==> config.mk <==
export PLATFORM = ihp-sg13g2
export DESIGN_NAME = block_address_generator
export DESIGN_NICKNAME = d
export VERILOG_FILES = /design/src/rtl/block_address_generator.sv
export SDC_FILE = /design/constraint.sdc
export NUM_CORES = 1
export LEC_CHECK = 0
export BUFFER_PORTS_ARGS = -buffer_cell sg13g2_buf_4
export CORE_MARGIN = 22
export CORE_UTILIZATION = 50
export DETAILED_ROUTE_END_ITERATION = 8
export GPL_ROUTABILITY_DRIVEN = 0
export PLACE_DENSITY = 0.76
export REMOVE_ABC_BUFFERS = 1
export SLEW_MARGIN = 0
export SYNTH_ARGS = -nofsm -noshare
export SYNTH_HDL_FRONTEND = slang
export SYNTH_SLANG_ARGS = --single-unit
export TNS_END_PERCENT = 5
==> constraint.sdc <==
create_clock -name clock -period 4.55 [get_ports clock]
set_input_delay 0.455 -clock clock [delete_from_list [all_inputs] [get_ports clock]]
set_output_delay 0.455 -clock clock [all_outputs]
set_load 0.02 [all_outputs]
==> src/rtl/block_address_generator.sv <==
// Block address generator: SRAM address + DP-RAM index stream for one BLK x BLK block per start.
// Latency: addr_valid rises the cycle after start, then one beat per cycle; done one cycle after the last beat.
// Backpressure: addr/dpram_addr/plane hold while addr_valid & !addr_ready; no beat skipped or repeated.
//
// Ports: clock, reset (async, active-high), clear (sync abort + pointer reset), start, mode (0 fetch,
//   1 write), addr_ready -> addr, addr_valid, dpram_addr, plane (0 Y, 1 U, 2 V), busy, done, frame_done.
// Fetch and write keep separate block pointers (Y, U, V in raster order) so a fetch of block k+1 can
// overlap the write-back of block k.
// Optional macro BLOCK_ADDR_TRANSPOSE_EN: fetch dpram_addr becomes column-major (c*BLK + r).
module block_address_generator #(
   parameter int ADDR_W       = 18,
   parameter int BLK_LOG2     = 3,
   parameter int Y_COLS       = 320,
   parameter int ROWS         = 240,
   parameter int FETCH_Y_BASE = 76800,
   parameter int FETCH_U_BASE = 153600,
   parameter int FETCH_V_BASE = 192000,
   parameter int WRITE_Y_BASE = 0,
   parameter int WRITE_U_BASE = 38400,
   parameter int WRITE_V_BASE = 57600
) (
   input  logic                  clock,
   input  logic                  reset,
   input  logic                  clear,
   input  logic                  start,
   input  logic                  mode,
   input  logic                  addr_ready,
   output logic [ADDR_W-1:0]     addr,
   output logic                  addr_valid,
   output logic [2*BLK_LOG2-1:0] dpram_addr,
   output logic [1:0]            plane,
   output logic                  busy,
   output logic                  done,
   output logic                  frame_done
);

   localparam int BLK = 1 << BLK_LOG2;

   typedef logic [ADDR_W-1:0] word_t;
   typedef enum logic [1:0] {S_IDLE, S_RUN, S_DONE} state_t;

   // Block pointer. row_addr is the address of block column 0 in the current block row,
   // blk_addr the address of the block itself; both are stepped with adders only.
   typedef struct packed {
      logic [1:0] pl;
      word_t      brow;
      word_t      bcol;
      word_t      row_addr;
      word_t      blk_addr;
   } ptr_t;

   localparam word_t ONE         = word_t'(1);
   localparam word_t Y_BCOL_LAST = word_t'(Y_COLS / BLK - 1);
   localparam word_t C_BCOL_LAST = word_t'(Y_COLS / (2 * BLK) - 1);
   localparam word_t BROW_LAST   = word_t'(ROWS / BLK - 1);
   localparam word_t F_STEP      = word_t'(BLK);
   localparam word_t W_STEP      = word_t'(BLK / 2);

   localparam logic [BLK_LOG2-1:0] RC_ONE  = {{(BLK_LOG2-1){1'b0}}, 1'b1};
   localparam logic [BLK_LOG2-1:0] C_MAX_F = '1;
   localparam logic [BLK_LOG2-1:0] C_MAX_W = {1'b0, {(BLK_LOG2-1){1'b1}}};

   // Row stride in words: fetch stores one sample per word, write packs two.
   function automatic word_t stride_of(input logic m, input logic [1:0] pl);
      word_t s;
      s = (pl == 2'd0) ? word_t'(Y_COLS) : word_t'(Y_COLS / 2);
      return m ? (s >> 1) : s;
   endfunction

   function automatic word_t base_of(input logic m, input logic [1:0] pl);
      word_t b;
      case ({m, pl})
         3'b000:  b = word_t'(FETCH_Y_BASE);
         3'b001:  b = word_t'(FETCH_U_BASE);
         3'b010:  b = word_t'(FETCH_V_BASE);
         3'b100:  b = word_t'(WRITE_Y_BASE);
         3'b101:  b = word_t'(WRITE_U_BASE);
         3'b110:  b = word_t'(WRITE_V_BASE);
         default: b = '0;
      endcase
      return b;
   endfunction

   function automatic logic last_bcol(input ptr_t p);
      return p.bcol == ((p.pl == 2'd0) ? Y_BCOL_LAST : C_BCOL_LAST);
   endfunction

   function automatic ptr_t ptr_init(input logic m);
      ptr_t p;
      p          = '0;
      p.row_addr = base_of(m, 2'd0);
      p.blk_addr = p.row_addr;
      return p;
   endfunction

   function automatic ptr_t advance(input ptr_t p, input logic m);
      ptr_t  n;
      word_t nrow;
      n    = p;
      // One block row down is BLK sample rows, i.e. stride << BLK_LOG2.
      nrow = p.row_addr + (stride_of(m, p.pl) << BLK_LOG2);
      if (!last_bcol(p)) begin
         n.bcol     = p.bcol + ONE;
         n.blk_addr = p.blk_addr + (m ? W_STEP : F_STEP);
      end else if (p.brow != BROW_LAST) begin
         n.bcol     = '0;
         n.brow     = p.brow + ONE;
         n.row_addr = nrow;
         n.blk_addr = nrow;
      end else begin
         n.bcol     = '0;
         n.brow     = '0;
         n.pl       = (p.pl == 2'd2) ? 2'd0 : p.pl + 2'd1;
         n.row_addr = base_of(m, n.pl);
         n.blk_addr = n.row_addr;
      end
      return n;
   endfunction

   state_t                state_q, state_d;
   ptr_t                  fptr, wptr, sel_ptr;
   logic                  mode_q, last_blk_q;
   word_t                 row_q, stride_q;
   logic [BLK_LOG2-1:0]   r_q, c_q, c_max;
   logic                  beat, last_beat;

   assign sel_ptr   = mode ? wptr : fptr;
   assign c_max     = mode_q ? C_MAX_W : C_MAX_F;
   assign beat      = (state_q == S_RUN) && addr_ready;
   assign last_beat = (r_q == C_MAX_F) && (c_q == c_max);

   always_ff @(posedge clock or posedge reset) begin
      if (reset) state_q <= S_IDLE;
      else       state_q <= state_d;
   end

   always_comb begin
      state_d    = state_q;
      addr_valid = 1'b0;
      busy       = 1'b0;
      done       = 1'b0;
      frame_done = 1'b0;
      case (state_q)
         S_IDLE: if (start && !clear) state_d = S_RUN;
         S_RUN: begin
            addr_valid = 1'b1;
            busy       = 1'b1;
            if (clear)                  state_d = S_IDLE;
            else if (beat && last_beat) state_d = S_DONE;
         end
         S_DONE: begin
            done       = 1'b1;
            frame_done = last_blk_q;
            state_d    = S_IDLE;
         end
         default: state_d = S_IDLE;
      endcase
   end

   always_ff @(posedge clock or posedge reset) begin
      if (reset) begin
         fptr       <= ptr_init(1'b0);
         wptr       <= ptr_init(1'b1);
         mode_q     <= 1'b0;
         last_blk_q <= 1'b0;
         addr       <= '0;
         row_q      <= '0;
         stride_q   <= '0;
         r_q        <= '0;
         c_q        <= '0;
         plane      <= '0;
      end else if (clear) begin
         fptr <= ptr_init(1'b0);
         wptr <= ptr_init(1'b1);
      end else begin
         case (state_q)
            S_IDLE: if (start) begin
               mode_q     <= mode;
               addr       <= sel_ptr.blk_addr;
               row_q      <= sel_ptr.blk_addr;
               stride_q   <= stride_of(mode, sel_ptr.pl);
               r_q        <= '0;
               c_q        <= '0;
               plane      <= sel_ptr.pl;
               last_blk_q <= (sel_ptr.pl == 2'd2) && last_bcol(sel_ptr) &&
                             (sel_ptr.brow == BROW_LAST);
            end
            S_RUN: if (beat) begin
               if (c_q == c_max) begin
                  c_q   <= '0;
                  r_q   <= r_q + RC_ONE;
                  row_q <= row_q + stride_q;
                  addr  <= row_q + stride_q;
               end else begin
                  c_q  <= c_q + RC_ONE;
                  addr <= addr + ONE;
               end
            end
            S_DONE: begin
               if (mode_q) wptr <= advance(wptr, 1'b1);
               else        fptr <= advance(fptr, 1'b0);
            end
            default: ;
         endcase
      end
   end

   // Write bursts index sample pairs, so only BLK_LOG2-1 column bits are meaningful.
   always_comb begin
      if (mode_q) begin
         dpram_addr = {1'b0, r_q, c_q[BLK_LOG2-2:0]};
      end else begin
`ifdef BLOCK_ADDR_TRANSPOSE_EN
         dpram_addr = {c_q, r_q};
`else
         dpram_addr = {r_q, c_q};
`endif
      end
   end

endmodule
==> results by group <==
Clock network
  • CTS Buf Count: 49
  • CTS tree: done
  • Sinks on Clock Net: 189
  • Htree depth: 5
  • Cts repair resizes: 0
  • Largest buffer count on any clock path: 3
  • Post-CTS Setup Repair Bufs: 0
  • Root Driver: buf_8
  • Reg clk slew, reported paths: 0.03 ns
  • Cts hold-fix bufs: 0
  • Worst-Skew Late Latency: 0.38 ns

Detailed routing
  • Wire length on Metal4: 1530 um
  • Final ANT Viol Nets: 0
  • DR DRC count: 0
  • Metal2 wire length: 20600 um
  • Wire per inst: 27.1 um
  • Drt pass-1 iters: 4
  • DR vias: 10146
  • Iteration-0 DRC Markers: 660
  • WL Metal3: 17600 um
  • Vias per inst: 6.92
  • Final wirelength: 39800 um

Timing
  • Total negative slack: 0 ns
  • Max-slew violation count: 0
  • Crit path time final: 1.90 ns
  • Setup Skew: 0.0110 ns
  • Hold_ws: 0.266 ns
  • Worst rel slew slack: 80.9%
  • Worst-Margin Slew: 0.478 ns
  • RSZ-0062 raised after global routing: no
  • Fin. Hold Viols: 0
  • Fmax achieved: 526 MHz
  • Final setup viols: 0
  • Final worst slack: 2.65 ns
  • Max-fanout violation count: 1
  • Period utilization: 41.8%

Floorplanning
  • Initial Util: 51.2%
  • Top-Level Pins: 36
  • Die height: 249 um
  • Row cnt: 53
  • Die area: 61900 um^2
  • Tap Cells: 0
  • Core area: 41000 um^2
  • Die Width: 249 um

Logic synthesis
  • Sequential fraction of the synthesis area: 44.2%
  • Synth unique cells: 35
  • Yosys reg bits: 189
  • Post-Syn Area: 21000 um^2
  • Post-Syn Instances: 1397
  • Syn. warnings: 1
  • Syn_area_per_cell: 15.0 um^2

Setup path
  • Critical Path Sink Type: flip-flop
  • Required time of the critical path: 4.79 ns
  • Reg-to-Reg End: wptr[55]
  • RR Startpoint: state_q[0]
  • Sum of buffers and inverters on the critical path: 3
  • Crit path to: wptr[55]
  • Critical Path Slowest Stage Cell: nand3_1
  • Crit path arrival time: 2.14 ns
  • Startpoint Class: flip-flop
  • Crit path depth: 9
  • Crit path from: state_q[0]
  • Crit-path max cell delay: 0.24 ns
  • R2R depth: 9
  • WS Path Type: flip-flop to flip-flop
  • Max FO, Critical Path: 8
  • Worst reg2reg setup slack: 2.65 ns
  • Cell mode on critical path: buf_1
  • Family with the most delay on the worst path: simple AND/OR/NAND/NOR gates
  • Crit-path cells: nand2b_2 -> inv_1 -> and2_1 -> nand3_1 -> buf_1 -> buf_1 -> nor2_1 -> nand3b_1 -> a21oi_1

Global route
  • Pin count of the biggest net entering global routing: 17
  • First-pass GRT wire length: 64300 um
  • Total grt overflow: 0
  • GRT Total Usage: 8.54%
  • Initial antenna violation count: 0
  • Number of global-route vias before repair: 10069

Placement
  • Dpl ws: 2.58 ns
  • Post-Place Cells: 1415
  • Quantity of I/O buffers inserted on ports: 35
  • HPWL Detailed: 29900 um

Power
  • Leak: 1270 nW
  • Max IR drop VDD: 0.00382 V
  • P per Cell Area: 192 nW/um^2
  • Pwr Total: 4.33 mW

Layout
  • Share of cells above drive strength 1: 7.02%
  • Nets: 1472
  • Diode count: 0
  • Layout area overhead: 7.71%
  • Final Non-Filler Cells: 1467

Outcome
  • Violated checks: fanout limit
  • Status: finished with violations

Worst hold path
  • Hold Path Class: primary input to flip-flop

Job
  • Max_cap viols: 0
[state kept, by name, indices dropped and copies added, names as in the netlist, 2 cells and up]
name,flops
state_q,2
r_q,3
fptr,69
plane,2
c_q,3
stride_q,4
addr,18
row_q,17
wptr,69
[worst min-delay path by stage]
stage | start | to | slack (ns) | depth (start not counted)
3_5_place_dp | wptr[23] | wptr[23] | 0.27 | 1
4_1_cts | clear | fptr[64] | 0.24 | 2
2_1_floorplan | fptr[1] | fptr[1] | 0.25 | 1
6_report | clear | fptr[64] | 0.27 | 2
5_1_grt | clear | fptr[64] | 0.24 | 2
3_3_place_gp | wptr[23] | wptr[23] | 0.27 | 1
[metrics by stage]
stage | utilization, % | instance area [um^2]
floorplan | - | 19800
global route | 55.1 | 22600
detailed placement | 51.4 | 21100
finish | 55.1 | 22600
CTS | 55.1 | 22600
global placement | 51.4 | 21100
[worst reg2reg max path, stage delays in order, from the launching register on]
cell	delay [ns]
dfrbpq_1	0.23
nand2b_2	0.16
inv_1	0.09
and2_1	0.23
nand3_1	0.24
buf_1	0.21
buf_1	0.18
nor2_1	0.19
nand3b_1	0.14
a21oi_1	0.10
[synthesized netlist by cell type]
master / number / area share, %
dfrbpq_1: 189 / 44
nor2_1: 152 / 5.3
o21ai_1: 131 / 5.7
a21oi_1: 117 / 5.1
nand2_1: 110 / 3.8
buf_1: 83 / 2.9
nand3_1: 69 / 3.0
inv_1: 63 / 1.6
nor3_1: 53 / 2.3
xnor2_1: 47 / 3.3
xor2_1: 47 / 3.3
and2_1: 42 / 1.8
nand4_1: 28 / 1.5
a21o_1: 24 / 1.5
a22oi_1: 24 / 1.2
buf_2: 24 / 1.0
nor4_1: 24 / 1.2
and4_1: 19 / 1.3
mux2_1: 19 / 1.6
nand2b_1: 17 / 0.74
a221oi_1: 16 / 1.1
or2_1: 12 / 0.52
buf_8: 11 / 1.2
nor2b_1: 11 / 0.48
and3_1: 10 / 0.61
nand3b_1: 10 / 0.61
or4_1: 10 / 0.69
buf_4: 9 / 0.62
nor4_2: 7 / 0.73
or3_1: 7 / 0.42
nor3_2: 4 / 0.31
nand2_2: 3 / 0.16
nor2_2: 3 / 0.16
a21oi_2: 1 / 0.069
nand2b_2: 1 / 0.069
[kinds of logic after synthesis]
| logic type | Yosys count | share of synthesized area (%) |
|---|---|---|
| simple gates | 592 | 25.7 |
| mux | 19 | 1.64 |
| compound gates | 313 | 14.6 |
| flops | 189 | 44.2 |
| buf+inv | 190 | 7.41 |
| xor+xnor | 94 | 6.51 |
[cells in the final DEF (no fill, tap or decap), types with 12 or more instances in the layout]
master / n
xor2_1: 47
nand2b_1: 17
nand3_1: 69
buf_1: 110
or2_1: 12
nor3_1: 53
a21oi_1: 117
nand2_1: 110
inv_1: 66
buf_4: 35
nand4_1: 28
and4_1: 19
nor2_1: 152
xnor2_1: 47
and2_1: 42
dfrbpq_1: 189
a21o_1: 24
buf_8: 33
buf_16: 16
o21ai_1: 131
nor4_1: 24
a22oi_1: 24
mux2_1: 19
a221oi_1: 16
[report_power, final]
part | internal (mW) | total (mW) | switching [mW]
logic | 0.138 | 0.336 | 0.198
clock network | 1.05 | 1.57 | 0.527
registers | 2.36 | 2.42 | 0.0677
total | 3.54 | 4.33 | 0.792
[layout make-up]
class	count	area (um^2)
Fill cell	2220	18400
Timing Repair Buffer	145	1310
Clock inverter	3	16.3
Clock buffer	49	1500
Sequential cell	189	9260
Multi-Input combinational cell	1018	10200
Inverter	63	343
[layer usage]
metal / part of all wire [%] / GRT usage, %
Metal3: 44 / 13.3
Metal2: 52 / 21.8
Metal5: 0 / 0
Metal4: 3.9 / 0.0495
No activity file was read; power rests on OpenSTA's default activity.
